**src/rtl/trigger_ctl_pkg.sv**
```systemverilog
// Shared encodings for the trigger-control Avalon-MM initiator:
// command ops, response status, PIO register offsets and FSM states.
package trigger_ctl_pkg;

   localparam logic [2:0] OP_WRITE = 3'd0;
   localparam logic [2:0] OP_SET   = 3'd1;
   localparam logic [2:0] OP_CLEAR = 3'd2;
   localparam logic [2:0] OP_READ  = 3'd3;
   localparam logic [2:0] OP_POLL  = 3'd4;
   localparam logic [2:0] OP_PULSE = 3'd5;

   localparam logic [1:0] ST_OK      = 2'd0;
   localparam logic [1:0] ST_TIMEOUT = 2'd1;
   localparam logic [1:0] ST_ILLEGAL = 2'd2;

   localparam int unsigned REG_DATA  = 0;
   localparam int unsigned REG_SET   = 4;
   localparam int unsigned REG_CLEAR = 5;

   typedef enum logic [2:0] {
      S_IDLE,
      S_WR,
      S_RD,
      S_RD_WAIT,
      S_HOLD,
      S_CLR,
      S_RESP
   } state_e;

endpackage

```
**src/rtl/trigger_ctl_avmm_master.sv**
```systemverilog
// Avalon-MM initiator driving a trigger-control PIO slave from a
// command/response stream: writes, set/clear, reads, polls and pulses.
module trigger_ctl_avmm_master
   import trigger_ctl_pkg::*;
#(
   parameter int ADDR_W       = 3,
   parameter int DATA_W       = 32,
   parameter int PORT_W       = 8,
   parameter int READ_LATENCY = 1,
   parameter int TIMEOUT_W    = 16
) (
   input  logic                 clk,
   input  logic                 reset_n,
   input  logic                 cmd_valid,
   output logic                 cmd_ready,
   input  logic [2:0]           cmd_op,
   input  logic [PORT_W-1:0]    cmd_data,
   input  logic [PORT_W-1:0]    cmd_mask,
   input  logic [TIMEOUT_W-1:0] cmd_timeout,
   output logic                 rsp_valid,
   output logic [PORT_W-1:0]    rsp_data,
   output logic [1:0]           rsp_status,
   output logic [ADDR_W-1:0]    avm_address,
   output logic                 avm_chipselect,
   output logic                 avm_write_n,
   output logic [DATA_W-1:0]    avm_writedata,
   input  logic [DATA_W-1:0]    avm_readdata
);

   localparam int LAT_W = (READ_LATENCY > 1) ? $clog2(READ_LATENCY) : 1;

   state_e               state;
   logic [2:0]           op_q;
   logic [PORT_W-1:0]    data_q;
   logic [PORT_W-1:0]    mask_q;
   logic [TIMEOUT_W-1:0] tmo_q;
   logic [TIMEOUT_W-1:0] cnt;
   logic [LAT_W-1:0]     lat_cnt;

   logic [PORT_W-1:0]    rd_val;
   logic                 rd_match;
   logic                 unused_rd_hi;

   assign rd_val       = avm_readdata[PORT_W-1:0];
   assign rd_match     = (rd_val & mask_q) == (data_q & mask_q);
   assign unused_rd_hi = ^avm_readdata[DATA_W-1:PORT_W];

   function automatic logic [TIMEOUT_W-1:0] sat_inc(
      input logic [TIMEOUT_W-1:0] v
   );
      return (v == '1) ? v : v + 1'b1;
   endfunction

   function automatic logic [ADDR_W-1:0] wr_addr(input logic [2:0] op);
      logic [ADDR_W-1:0] a;
      a = ADDR_W'(REG_DATA);
      if (op == OP_SET || op == OP_PULSE) a = ADDR_W'(REG_SET);
      if (op == OP_CLEAR) a = ADDR_W'(REG_CLEAR);
      return a;
   endfunction

   always_ff @(posedge clk) begin
      if (!reset_n) begin
         state          <= S_IDLE;
         cmd_ready      <= 1'b0;
         op_q           <= '0;
         data_q         <= '0;
         mask_q         <= '0;
         tmo_q          <= '0;
         cnt            <= '0;
         lat_cnt        <= '0;
         rsp_valid      <= 1'b0;
         rsp_data       <= '0;
         rsp_status     <= ST_OK;
         avm_address    <= '0;
         avm_chipselect <= 1'b0;
         avm_write_n    <= 1'b1;
         avm_writedata  <= '0;
      end else begin
         unique case (state)
            S_IDLE: begin
               cmd_ready <= 1'b1;
               if (cmd_valid && cmd_ready) begin
                  cmd_ready <= 1'b0;
                  op_q      <= cmd_op;
                  data_q    <= cmd_data;
                  mask_q    <= cmd_mask;
                  tmo_q     <= cmd_timeout;
                  cnt       <= '0;
                  unique case (cmd_op)
                     OP_WRITE, OP_SET, OP_CLEAR, OP_PULSE: begin
                        state          <= S_WR;
                        avm_chipselect <= 1'b1;
                        avm_write_n    <= 1'b0;
                        avm_address    <= wr_addr(cmd_op);
                        avm_writedata  <= DATA_W'(cmd_data);
                     end
                     OP_READ, OP_POLL: begin
                        state          <= S_RD;
                        avm_chipselect <= 1'b1;
                        avm_address    <= ADDR_W'(REG_DATA);
                     end
                     default: begin
                        state      <= S_RESP;
                        rsp_valid  <= 1'b1;
                        rsp_status <= ST_ILLEGAL;
                        rsp_data   <= cmd_data;
                     end
                  endcase
               end
            end
            S_WR: begin
               avm_chipselect <= 1'b0;
               avm_write_n    <= 1'b1;
               avm_address    <= '0;
               avm_writedata  <= '0;
               if (op_q == OP_PULSE && tmo_q != '0) begin
                  state <= S_HOLD;
                  cnt   <= tmo_q;
               end else if (op_q == OP_PULSE) begin
                  state          <= S_CLR;
                  avm_chipselect <= 1'b1;
                  avm_write_n    <= 1'b0;
                  avm_address    <= ADDR_W'(REG_CLEAR);
                  avm_writedata  <= DATA_W'(data_q);
               end else begin
                  state      <= S_RESP;
                  rsp_valid  <= 1'b1;
                  rsp_status <= ST_OK;
                  rsp_data   <= data_q;
               end
            end
            S_HOLD: begin
               // cnt counts down the remaining hold cycles
               if (cnt <= 1) begin
                  state          <= S_CLR;
                  avm_chipselect <= 1'b1;
                  avm_write_n    <= 1'b0;
                  avm_address    <= ADDR_W'(REG_CLEAR);
                  avm_writedata  <= DATA_W'(data_q);
               end else begin
                  cnt <= cnt - 1'b1;
               end
            end
            S_CLR: begin
               avm_chipselect <= 1'b0;
               avm_write_n    <= 1'b1;
               avm_address    <= '0;
               avm_writedata  <= '0;
               state          <= S_RESP;
               rsp_valid      <= 1'b1;
               rsp_status     <= ST_OK;
               rsp_data       <= data_q;
            end
            S_RD: begin
               avm_chipselect <= 1'b0;
               avm_address    <= '0;
               cnt            <= sat_inc(cnt);
               lat_cnt        <= LAT_W'(READ_LATENCY - 1);
               state          <= S_RD_WAIT;
            end
            S_RD_WAIT: begin
               cnt <= sat_inc(cnt);
               if (lat_cnt != '0) begin
                  lat_cnt <= lat_cnt - 1'b1;
               end else if (op_q == OP_READ || rd_match) begin
                  state      <= S_RESP;
                  rsp_valid  <= 1'b1;
                  rsp_status <= ST_OK;
                  rsp_data   <= rd_val;
               end else if (cnt >= tmo_q) begin
                  state      <= S_RESP;
                  rsp_valid  <= 1'b1;
                  rsp_status <= ST_TIMEOUT;
                  rsp_data   <= rd_val;
               end else begin
                  state          <= S_RD;
                  avm_chipselect <= 1'b1;
                  avm_address    <= ADDR_W'(REG_DATA);
               end
            end
            S_RESP: begin
               rsp_valid  <= 1'b0;
               rsp_data   <= '0;
               rsp_status <= ST_OK;
               cmd_ready  <= 1'b1;
               state      <= S_IDLE;
            end
            default: state <= S_IDLE;
         endcase
      end
   end

endmodule

```
**config.mk**
```make
export PLATFORM = ihp-sg13g2
export DESIGN_NAME = trigger_ctl_avmm_master
export DESIGN_NICKNAME = d
export VERILOG_FILES = /design/src/rtl/trigger_ctl_pkg.sv /design/src/rtl/trigger_ctl_avmm_master.sv
export SDC_FILE = /design/constraint.sdc
export NUM_CORES = 1
export LEC_CHECK = 0
export ABC_AREA = 1
export BUFFER_PORTS_ARGS = -buffer_cell sg13g2_buf_2
export CAP_MARGIN = 20
export CELL_PAD_IN_SITES_DETAIL_PLACEMENT = 1
export CELL_PAD_IN_SITES_GLOBAL_PLACEMENT = 1
export CORE_MARGIN = 24
export CORE_UTILIZATION = 45
export CTS_CLUSTER_DIAMETER = 40
export DETAILED_ROUTE_END_ITERATION = 8
export GPL_TIMING_DRIVEN = 0
export PLACE_DENSITY_LB_ADDON = 0.1
export SLEW_MARGIN = 10
export SYNTH_ARGS = -nofsm -noshare
export SYNTH_HDL_FRONTEND = slang
export SYNTH_SLANG_ARGS = --single-unit
export TNS_END_PERCENT = 10
```
**constraint.sdc**
```tcl
create_clock -name clk -period 2.39 [get_ports clk]
set_clock_uncertainty 0.05 [all_clocks]
set_input_delay 0.478 -clock clk [delete_from_list [all_inputs] [get_ports clk]]
set_output_delay 0.478 -clock clk [all_outputs]
set_load 0.03 [all_outputs]
```
==> summary.md, run 1 <==
| Metric | Value |
|---|---|
| Status | `finished, violations left` |
| Violated checks | `max-fanout violations` |
| I/O pins | `between 100 and 150` |
| Max Cap Viol | `0` |
| First-pass GRT wire length | `37.9 mm` |
| Drt drc | `0` |
| CP Capture Type | `flip-flop` |
| Delay-heaviest family, CP | `simple AND/OR/NAND/NOR gates` |
| Synthesis-to-finish area growth | `26.0%` |
| WL per Instance | `27.4 um` |
| Largest net degree at the start of global routing | `17` |
| Switching Fraction | `about a third` |
| Critical path launch point type | `flip-flop` |
| Clk Tree Root Cell | `buf_8` |
| Critical path's slowest cell | `nor3_2` |
| Via density | `~5.8` |
| Post-synthesis sequential area ratio | `approximately 43%` |
| Seq cells post-synth | `78` |
| Hold Fails Final Rpt | `0` |
| Final WL | `24.5 mm` |
| First-pass detailed-route iteration total | `5` |
| Floorplan core area | `a little under 0.02 sq mm` |
| Pleak | `between 400 and 500 nW` |
| Dpl hpwl | `about 20 mm` |
| Fmax | `444 MHz` |
| R2R Setup Slk | `0.14 ns` |
| Placed Cells | `between 800 and 900` |
| Final nets | `approximately 970` |
| Tapcell count | `0` |
| Share of layout cells above drive strength 1 | `14.1%` |
| Top cells by count, synth | `a21oi_1, nand2_1, nor2_1` |
| Power Internal | `a little over 4 mW` |
| Peak VDD IR | `approximately 0.019 V` |
| Largest cells by area after synthesis | `dfrbpq_1, a21oi_1, o21ai_1, nand2_1, nor2_1` |
| Slew @ Worst Pin | `0.410 ns` |
| Final Cycle Share | `about 94%` |
| Placed Area | `0.0105 sq mm` |
| Post-Syn Area per Cell | `~13 sq um` |
| Crit path required time | `2.51 ns` |
| Setup CP Type | `reg -> reg` |
| Final-report max-slew violation count | `0` |
| Initial Utilization | `roughly 47%` |
| RSZ-0062 raised after global routing | `yes` |
| Bufs on Longest Clock Path | `2` |
| Die area | `between 0.03 and 0.04 sq mm` |
| Critical Path AT | `between 2 and 2.5 ns` |
| Sequence of cells on the critical path | `buf_4, buf_1, inv_1, nand3_1, nor4_1, nand2_1, nand2_1, nand2_2, nor3_2, buf_2, buf_1, o21ai_1, a21oi_1` |
| Vias in the first global route | `5403` |
| Vias post-DR | `approximately 5.2k` |
| Yosys cell types | `30` |
| PwrDens | `about 560 mW/mm^2` |
| Clk pwr share | `22.8%` |
| WHS | `about 0.24 ns` |
| Top cell type's share of synthesized area | `between 40% and 50%` |
| Max-fanout violation count | `1` |
| Die Ht | `189 um` |
| Clock sink count | `slightly below 80` |
| Post-route minimum period | `approximately 2.2 ns` |
| DP Worst Slack | `between 0.15 and 0.2 ns` |
| Crit-path max FO | `8` |
| CTS tree | `done` |
| Chip Width | `about 190 um` |
| Cell with the most instances after synthesis | `a21oi_1` |
| Min-Delay Path Class | `reg -> reg` |
| Worst-Skew Late Latency | `approximately 0.3 ns` |
| Antenna viol nets, final | `0` |
| Dominant cell type by area after synthesis | `dfrbpq_1` |
| Total grt overflow | `0` |
| Worst path bufs/invs | `5` |
| Final setup vio count | `0` |
| Seq pwr share | `39.8%` |
| Post-Layout Inst Area | `around 0.011 sq mm` |
| Mapped Area | `0.00898 sq mm` |
| Combinational power share | `a little under two fifths` |
| Antenna violations before repair | `0` |
| # diodes | `0` |
| # port buffers | `68` |
| Non-filler cells, final | `896` |
| Num CTS Buffers | `17` |
| Largest stage delay, worst path | `0.35 ns` |
| GRT Total Usage | `under 10%` |
| Iteration-0 DRC count of the detailed router | `around 270` |
| Ys Warns | `1` |
| P_sw | `between 2 and 2.5 mW` |
| Reg clk slew, reported paths | `0.03 ns` |
| H-Tree Depth | `4` |
| Synth Flop Type | `dfrbpq_1` |
| Cells after Synth | `a little under 700` |
| Routability cong. | `about 0.53` |
| Std cell rows | `36` |
| Final WS setup | `between 0.1 and 0.15 ns` |
| Slew HR | `a little over four fifths` |
[state kept, by name, indices dropped and copies added, names as in the netlist]
signal / cells
mask_q: 8
avm_chipselect: 1
op_q: 3
rsp_data: 8
avm_write_n: 1
avm_address: 2
cmd_ready: 1
state: 3
rsp_valid: 1
cnt: 16
tmo_q: 16
avm_writedata: 8
rsp_status: 2
data_q: 8
[placed cells by master (no fill, tap or decap), types with 3 or more instances in the layout]
cell	synthesis	final
a21oi_1	87	87
nand2_1	83	83
nor2_1	81	81
dfrbpq_1	78	78
tiehi	1	78
o21ai_1	76	76
inv_1	71	73
buf_1	43	72
buf_2	3	71
nand3_1	29	29
tielo	1	25
nor3_1	21	21
buf_16	0	16
a22oi_1	15	15
a221oi_1	13	13
nor2b_1	10	10
buf_8	8	9
nor4_1	8	8
nand2_2	7	7
buf_4	5	6
inv_2	6	6
nand4_1	5	5
nor2_2	5	5
and2_1	5	5
nor3_2	4	4
a21o_1	3	3
xnor2_1	3	3
[tightest hold or removal path: cells and delay by family, from the launching register on]
family	cells	cell delay, ns
buf+inv	1	0.03
compound gates	1	0.05
flops	1	0.17
[cells by family (layout without fill, tap and decap cells)]
kind of cell    count (synthesis)  after routing  share of synthesized area, %
simple gates                  261            261                          23.9
other cells                     2            103                         0.162
flops                          78             78                          42.6
compound gates                194            194                          20.8
xor+xnor                        5              5                         0.808
buf+inv                       138            255                          11.7
[final cells by class]
type | count | area [sq um]
clock buffers | 17 | 749
fillers | 1418 | 7890
tie cells | 103 | 748
plain buffers | 59 | 601
multi-input cells | 460 | 4090
clock inverters | 2 | 10.9
repair buffers | 98 | 842
inverters | 79 | 452
flip-flops and latches | 78 | 3820
[metrics by stage]
step | total power [mW] | utilization, % | setup TNS, ns
global route | 6.69 | 58.9 | -0.0229
global placement | 4.69 | 53.8 | 0
CTS | 6.34 | 58.8 | 0
finish | 6.32 | 58.9 | 0
detailed placement | 4.85 | 54.8 | 0
floorplan | 4.08 | - | 0
[power by group through the flow]
stage / logic [mW] / registers [mW] / clock network [mW]
2_1_floorplan: 1.49 / 2.59 / 0
3_3_place_gp: 2.18 / 2.52 / 0
3_5_place_dp: 2.33 / 2.53 / 0
4_1_cts: 2.36 / 2.51 / 1.47
5_1_grt: 2.62 / 2.55 / 1.52
6_report: 2.37 / 2.51 / 1.44
[final timing paths]
path | startpoint | to | cells past startpoint
hold / removal | rsp_valid | rsp_valid | 2
setup reg to reg | cnt[9] | avm_writedata[6] | 13
setup / recovery | cnt[9] | avm_writedata[6] | 13
hold reg to reg | rsp_valid | rsp_valid | 2
[repair_timing]
action                     4_1_cts  5_1_grt
hold buffers                     0        0
setup buffers                    0        2
resized for setup                0        0
setup endpoints to repair        0        6
[routing by layer]
layer | global-route usage (%) | routed length [um] | vias up
Metal1 | - | - | 2643
Metal5 | 0 | 19 | -
Metal3 | 13.8 | 10300 | 135
Metal4 | 0.222 | 799 | 6
Metal2 | 24.3 | 13400 | 2444
Note: power is estimated with default switching activity, not from simulation.
==> run 2: changes to the inputs <==
--- a/config.mk
+++ b/config.mk
@@ -5,7 +5,7 @@
 export SDC_FILE = /design/constraint.sdc
 export NUM_CORES = 1
 export LEC_CHECK = 0
-export ABC_AREA = 1
+export ABC_AREA = 0
 export BUFFER_PORTS_ARGS = -buffer_cell sg13g2_buf_2
 export CAP_MARGIN = 20
 export CELL_PAD_IN_SITES_DETAIL_PLACEMENT = 1
==> run 2 against run 1 <==
Net effect:
- the run still ends with max-fanout violations unresolved
- non-clock buffer count grew 37
- sequential power is 4% lower
- first-iteration DRC count fell by 4.1%
- clock power about the same
- critical path depth unchanged
- sequential share of layout area shrank 2.6 points
- core utilization down 0.92 points
- global-route usage is 0.10 points lower
==> summary.md, run 2 <==
| Metric | Value |
|---|---|
| Status | `finished, violations left (unchanged)` |
| Violated checks | `max-fanout violations (unchanged)` |
| Iteration-0 DRC count of the detailed router | `258 (was 269)` |
| Die area | `0.0383 sq mm (was 0.0358 sq mm)` |
| Most common cell after layout, fill and taps aside | `buf_1 (was a21oi_1)` |
| Initial Utilization | `46.4% (was 46.7%)` |
| Final setup vio count | `0 (unchanged)` |
| Post-Layout Inst Area | `0.0123 sq mm (was 0.0113 sq mm)` |
| Floorplan core area | `0.0212 sq mm (was 0.0192 sq mm)` |
| Antenna violations before repair | `0 (unchanged)` |
| Commonest non-fill, non-tap cells in the layout | `buf_1, buf_2, dfrbpq_1, tiehi, o21ai_1 (was a21oi_1, nand2_1, nor2_1)` |
| Setup TNS | `0 ns (unchanged)` |
| Largest net degree at the start of global routing | `17 (unchanged)` |
| Mapped Area | `0.00982 sq mm (was 0.00898 sq mm)` |
| CTS tree | `done (unchanged)` |
| Post-route minimum period | `2.19 ns (was 2.25 ns)` |
| Crit-path max FO | `8 (unchanged)` |
| # diodes | `0 (unchanged)` |
| Cell with the most instances after synthesis | `dfrbpq_1 (was a21oi_1)` |
| I/O pins | `119 (unchanged)` |
| Seq cells post-synth | `78 (unchanged)` |
| Largest regs | `cnt: 16 flops, tmo_q: 16 flops (unchanged)` |
| Post-synthesis sequential area ratio | `38.9% (was 42.6%)` |
| Dominant cell type by area after synthesis | `dfrbpq_1 (unchanged)` |
| Top cell type's share of synthesized area | `38.9% (was 42.6%)` |
| # port buffers | `69 (was 68)` |
| Bufs on Longest Clock Path | `2 (unchanged)` |
| Final WL | `26.3 mm (was 24.5 mm)` |
| Largest cells by area after synthesis | `dfrbpq_1, mux2_1, o21ai_1, a21oi_1, and2_1 (was dfrbpq_1, a21oi_1, o21ai_1, nand2_1, nor2_1)` |
| Fill count | `1504 (was 1418)` |
| Share of layout cells above drive strength 1 | `14.2% (was 14.1%)` |
| Register Area | `0.00382 sq mm (unchanged)` |
| Worst-Skew Late Latency | `0.30 ns (about the same)` |
| Max-fanout violation count | `1 (unchanged)` |
| Max Cap Viol | `0 (unchanged)` |
| Min-Delay Path Class | `reg -> reg (unchanged)` |
| Synth Flop Type | `dfrbpq_1 (unchanged)` |
| Yosys cell types | `36 (was 30)` |
| Final-report max-slew violation count | `0 (unchanged)` |
| Tapcell count | `0 (unchanged)` |
| Cells after Synth | `673 (was 678)` |
| CP Capture Type | `flip-flop (unchanged)` |
| Critical Path AT | `2.31 ns (was 2.37 ns)` |
| Dpl hpwl | `21.6 mm (was 20.0 mm)` |
| Slew @ Worst Pin | `0.439 ns (was 0.410 ns)` |
| Vias post-DR | `5368 (was 5228)` |
| First-pass GRT wire length | `39.8 mm (was 37.9 mm)` |
| Pleak | `531 nW (was 455 nW)` |
| Reg clk slew, reported paths | `0.03 ns (about the same)` |
| Critical path launch point type | `flip-flop (unchanged)` |
| Final nets | `978 (was 966)` |
| Ys Warns | `1 (unchanged)` |
| Chip Width | `196 um (was 189 um)` |
| Synthesis-to-finish area growth | `25.0% (was 26.0%)` |
| Final WS setup | `0.195 ns (was 0.140 ns)` |
| Slew HR | `82.5% (was 83.7%)` |
| Hold Fails Final Rpt | `0 (unchanged)` |
| Final Cycle Share | `91.8% (was 94.1%)` |
| Fmax | `456 MHz (was 444 MHz)` |
| Peak VDD IR | `0.0277 V (was 0.0191 V)` |
| Clk Tree Root Cell | `buf_8 (unchanged)` |
| Antenna viol nets, final | `0 (unchanged)` |
| Placed Area | `0.0115 sq mm (was 0.0105 sq mm)` |
| WL per Instance | `29.0 um (was 27.4 um)` |
| Vias in the first global route | `5435 (was 5403)` |
| Crit path required time | `2.50 ns (was 2.51 ns)` |
| GRT Total Usage | `9.18% (was 9.28%)` |
| Std cell rows | `38 (was 36)` |
| Multi-input gate area | `0.00497 sq mm (was 0.00409 sq mm)` |
| Via density | `5.91 (was 5.83)` |
| First-pass detailed-route iteration total | `4 (was 5)` |
| Total grt overflow | `0 (unchanged)` |
| DP Worst Slack | `0.0367 ns (was 0.188 ns)` |
| Die Ht | `196 um (was 189 um)` |
| Setup CP Type | `reg -> reg (unchanged)` |
| Post-Syn Area per Cell | `14.6 sq um (was 13.2 sq um)` |
| Clock sink count | `78 (unchanged)` |
| Drt drc | `0 (unchanged)` |
| PwrDens | `633 mW/mm^2 (was 559 mW/mm^2)` |
| RSZ-0062 raised after global routing | `no (was yes)` |
| Routability cong. | `0.549 (was 0.528)` |
| Top cells by count, synth | `dfrbpq_1, o21ai_1, nand2_1 (was a21oi_1, nand2_1, nor2_1)` |
| Num CTS Buffers | `17 (unchanged)` |
| H-Tree Depth | `4 (unchanged)` |
run 2: cell types whose count changed after synthesis, sizes merged, moves of 26 or more:
cell	change
mux2	+38
nand2	-37
inv	-46
and2	+41
nand2b	+26
a21oi	-35
nor2	-45
run 2: cell families after synthesis:
group / synth area share (%)
buffers and inverters: 10.3
AND/OR/NAND/NOR: 23.4
AO/OA/AOI/OAI: 17.4
other: 0.148
flip-flops: 38.9
XOR/XNOR: 2.81
multiplexers: 7.02
run 2: area by class of cell:
type / count / share of cell area, %
Buffer: 79 / 6.77
Clock buffer: 17 / 6.10
Clock inverter: 2 / 0.0887
Inverter: 33 / 1.46
Multi-Input combinational cell: 481 / 40.5
Sequential cell: 78 / 31.1
Tie cell: 103 / 6.09
Timing Repair Buffer: 115 / 7.83
run 2: what timing repair did:
| item | CTS | global route |
|---|---|---|
| setup buffers | 0 | 2 |
| gates resized for setup | 0 | 0 |
| setup endpoints to repair | 0 | 3 |
| hold buffers | 0 | 0 |
run 2: power breakdown:
group | internal [mW] | switching (mW) | total [mW]
combinational | 1.65 | 2.26 | 3.91
sequential | 2.28 | 0.141 | 2.42
clock | 1.00 | 0.442 | 1.45
total | 4.93 | 2.84 | 7.77
run 2: final timing paths:
| check | start | to | slack (ns) | cells after the start |
|---|---|---|---|---|
| worst min register to register | rsp_status[0] | rsp_status[0] | 0.25 | 2 |
| worst max-delay path | state[1] | rsp_data[1] | 0.20 | 13 |
| worst min-delay path | rsp_status[0] | rsp_status[0] | 0.25 | 2 |
| worst max register to register | state[1] | rsp_data[1] | 0.20 | 13 |
run 2: metrics by stage:
| step | cells | power [mW] | util [%] | hold slack, ns |
|---|---|---|---|---|
| after floorplan | 774 | 5.12 | - | 0.288 |
| after global placement | 843 | 6.00 | 52.8 | 0.239 |
| after detailed placement | 887 | 6.26 | 54.3 | 0.245 |
| after CTS | 906 | 7.73 | 57.9 | 0.253 |
| after global routing | 908 | 8.20 | 58.0 | 0.263 |
| final | 908 | 7.77 | 58.0 | 0.250 |
run 2: critical path, stage by stage, from the launching register on:
cell and delay, ns:
dfrbpq_1 0.17, buf_4 0.08, buf_1 0.15, nor3_2 0.25, nor2b_1 0.16, buf_4 0.13
buf_1 0.23, a22oi_1 0.11, o21ai_1 0.17, a21o_1 0.11, buf_2 0.07, buf_1 0.16
o21ai_1 0.12, a21oi_1 0.10
run 2: layer usage:
metal   wire [um]  global-route usage [%]
Metal2      15000                    25.1
Metal3      10300                    12.8
Metal4       1050                   0.298
Metal5          0                       0
==> run 3: changes to the inputs <==
--- a/config.mk
+++ b/config.mk
@@ -5,7 +5,6 @@
 export SDC_FILE = /design/constraint.sdc
 export NUM_CORES = 1
 export LEC_CHECK = 0
-export ABC_AREA = 0
 export BUFFER_PORTS_ARGS = -buffer_cell sg13g2_buf_2
 export CAP_MARGIN = 20
 export CELL_PAD_IN_SITES_DETAIL_PLACEMENT = 1
@@ -16,6 +15,7 @@
 export DETAILED_ROUTE_END_ITERATION = 8
 export GPL_TIMING_DRIVEN = 0
 export PLACE_DENSITY_LB_ADDON = 0.1
+export SETUP_SLACK_MARGIN = 0.5
 export SLEW_MARGIN = 10
 export SYNTH_ARGS = -nofsm -noshare
 export SYNTH_HDL_FRONTEND = slang
==> run 3 against run 2 <==
Net effect:
- combinational power up 13%
- the run still ends with max-fanout violations unresolved
- sequential power about the same
- sequential share of layout area fell by 0.90 points
- sequential cell count stayed put
- setup slack gained 0.35 ns
- maximum frequency rose by 19%
==> summary.md, run 3 (synthesized netlist as in run 2, its figures left out) <==
| Metric | Value |
|---|---|
| Worst reg2reg path depth | `12 (was 13)` |
| Combinational power share | `53.2% (was 50.3%)` |
| Switching Fraction | `36.0% (was 36.5%)` |
| Vias in the first global route | `5491 (was 5435)` |
| Status | `finished, violations left (unchanged)` |
| Hold Path Depth | `2 (unchanged)` |
| CTS tree | `done (unchanged)` |
| Pleak | `511 nW (was 531 nW)` |
| Fill count | `1497 (was 1504)` |
| GRT Total Usage | `9.28% (was 9.18%)` |
| Min-Delay Path Class | `reg -> reg (unchanged)` |
| Chip Width | `196 um (unchanged)` |
| P_sw | `2.97 mW (was 2.84 mW)` |
| Slew HR | `85.5% (was 82.5%)` |
| Max Cap Viol | `0 (unchanged)` |
| Largest regs | `cnt: 16 flops, tmo_q: 16 flops (unchanged)` |
| First-pass GRT wire length | `40.2 mm (was 39.8 mm)` |
| Hold EP | `rsp_status[0] (unchanged)` |
| Num CTS Buffers | `17 (unchanged)` |
| H-Tree Depth | `4 (unchanged)` |
| CP Capture Type | `flip-flop (unchanged)` |
| Synthesis-to-finish area growth | `28.7% (was 25.0%)` |
| R2R Setup Slk | `0.54 ns (was 0.20 ns)` |
| # diodes | `0 (unchanged)` |
| Critical path launch point type | `flip-flop (unchanged)` |
| WHS | `0.251 ns (was 0.250 ns)` |
| RR Endpoint | `cnt[15] (was rsp_data[1])` |
| Crit path required time | `2.51 ns (was 2.50 ns)` |
| Via density | `5.83 (was 5.91)` |
| WL per Instance | `28.8 um (was 29.0 um)` |
| Max-fanout violation count | `1 (unchanged)` |
| Total grt overflow | `0 (unchanged)` |
| Setup TNS | `0 ns (unchanged)` |
| Final WL | `27.0 mm (was 26.3 mm)` |
| Commonest non-fill, non-tap cells in the layout | `buf_2, buf_1, dfrbpq_1, tiehi, o21ai_1 (was buf_1, buf_2, dfrbpq_1, tiehi, o21ai_1)` |
| Drt drc | `0 (unchanged)` |
| Critical path's slowest cell | `a221oi_1 (was nor3_2)` |
| Antenna violations before repair | `0 (unchanged)` |
| First-pass detailed-route iteration total | `6 (was 4)` |
| PwrDens | `653 mW/mm^2 (was 633 mW/mm^2)` |
| Iteration-0 DRC count of the detailed router | `329 (was 258)` |
| Reg clk slew, reported paths | `0.03 ns (about the same)` |
| Slew @ Worst Pin | `0.363 ns (was 0.439 ns)` |
| Dpl hpwl | `21.6 mm (unchanged)` |
| Tapcell count | `0 (unchanged)` |
| Antenna viol nets, final | `0 (unchanged)` |
| DR WL Metal4 | `1.58 mm (was 1.05 mm)` |
| Final setup vio count | `0 (unchanged)` |
| Largest net degree at the start of global routing | `17 (unchanged)` |
| Clk pwr share | `17.5% (was 18.6%)` |
| Bufs on Longest Clock Path | `2 (unchanged)` |
| Most common cell on crit path | `buf_2 (was buf_1)` |
| I/O pins | `119 (unchanged)` |
| Worst-Skew Late Latency | `0.30 ns (about the same)` |
| Vias post-DR | `5466 (was 5368)` |
| Sequence of cells on the critical path | `buf_4, buf_2, nor2_1, and2_1, buf_2, a221oi_1, buf_1, nand2_2, buf_4, buf_2, a221oi_1, a21oi_1 (was buf_4, buf_1, nor3_2, nor2b_1, buf_4, buf_1, a22oi_1, o21ai_1, a21o_1, buf_2, buf_1, o21ai_1, a21oi_1)` |
| Seq pwr share | `29.3% (was 31.1%)` |
| Share of layout cells above drive strength 1 | `16.6% (was 14.2%)` |
| Final Cycle Share | `77.3% (was 91.8%)` |
| Die area | `0.0383 sq mm (unchanged)` |
| Clk Tree Root Cell | `buf_8 (unchanged)` |
| Floorplan core area | `0.0212 sq mm (unchanged)` |
| Power Internal | `5.29 mW (was 4.93 mW)` |
| # port buffers | `69 (unchanged)` |
| Metal3 WL | `10.3 mm (about the same)` |
| Peak VDD IR | `0.0295 V (was 0.0277 V)` |
| Post-route minimum period | `1.85 ns (was 2.19 ns)` |
| Routability cong. | `0.549 (unchanged)` |
| Setup CP Type | `reg -> reg (unchanged)` |
| Critical Path AT | `1.97 ns (was 2.31 ns)` |
| Die Ht | `196 um (unchanged)` |
| Worst R2R Start | `state[1] (unchanged)` |
| Largest stage delay, worst path | `0.27 ns (was 0.25 ns)` |
| Std cell rows | `38 (unchanged)` |
| Clock sink count | `78 (unchanged)` |
| Crit-path max FO | `8 (unchanged)` |
| Initial Utilization | `46.4% (unchanged)` |
| Hold Fails Final Rpt | `0 (unchanged)` |
| Metal2 WL | `15.0 mm (about the same)` |
| Violated checks | `max-fanout violations (unchanged)` |
| RSZ-0062 raised after global routing | `yes (was no)` |
| Worst Hold Launch | `rsp_status[0] (unchanged)` |
| Final nets | `1007 (was 978)` |
| Final-report max-slew violation count | `0 (unchanged)` |
| Fmax | `541 MHz (was 456 MHz)` |
==> run 3: cell types whose count changed in the layout (fill, tap and decap cells not counted), moves of 2 or more <==
cell,previous run,this run
buf_1,90,97
buf_2,82,97
buf_4,16,18
buf_8,6,11
nor4_1,8,6
nor4_2,3,5
==> run 3: cell type report <==
type / instances / area (sq um) / area share [%]
Multi-Input combinational cell: 481 / 5000 / 39.6
Sequential cell: 78 / 3820 / 30.2
Timing Repair Buffer: 144 / 1290 / 10.2
Buffer: 79 / 833 / 6.59
Clock buffer: 17 / 749 / 5.93
Tie cell: 103 / 748 / 5.91
Inverter: 33 / 181 / 1.44
Clock inverter: 2 / 10.9 / 0.0861
==> run 3: worst max path at each step <==
stage                     from          endpoint  slack, ns  depth (start not counted)
4_1_cts               state[1]           cnt[15]       0.44                         11
3_3_place_gp         tmo_q[15]    avm_address[2]       0.26                          8
3_5_place_dp           cnt[12]    avm_address[2]       0.04                          9
2_1_floorplan  avm_readdata[7]       rsp_data[1]       0.92                          7
5_1_grt                cnt[11]  avm_writedata[6]       0.42                         13
6_report              state[1]           cnt[15]       0.54                         12
==> run 3: power groups by stage <==
stage	sequential [mW]	clock (mW)	combinational, mW
3_3_place_gp	2.42	0	3.58
3_5_place_dp	2.43	0	3.82
4_1_cts	2.42	1.47	3.98
2_1_floorplan	2.51	0	2.61
5_1_grt	2.44	1.52	4.74
6_report	2.42	1.45	4.40
==> run 3: routing by layer <==
metal | global-route usage, % | vias up | part of all wire [%]
Metal1 | - | 2779 | -
Metal2 | 25.3 | 2491 | 56
Metal3 | 12.8 | 190 | 38
Metal4 | 0.493 | 6 | 5.9
Metal5 | 0 | - | 0.19
==> run 3: per-stage QoR <==
stage	cell area (sq um)	utilization, %	total power, mW	setup slack [ns]	cells
floorplan	10600	-	5.12	0.923	774
global placement	11200	52.8	6.00	0.256	843
detailed placement	11500	54.3	6.26	0.0367	887
CTS	12400	58.5	7.87	0.437	916
global route	12600	59.7	8.71	0.418	937
finish	12600	59.7	8.26	0.542	937
==> run 3: timing repair <==
item	in CTS	in global routing
gates cloned	0	0
hold endpoints to repair	0	0
setup endpoints to repair	57	49
gates resized for setup	12	19
setup buffers	10	21
pin swaps	7	17
hold buffers	0	0
==> run 3: worst max-delay path, delay by kind of cell, from the launching register on <==
family | cells | cell delay (ns)
and+or+nand+nor | 3 | 0.26
buffers and inverters | 6 | 0.74
AOI/OAI and AO/OA | 3 | 0.50
DFF | 1 | 0.18
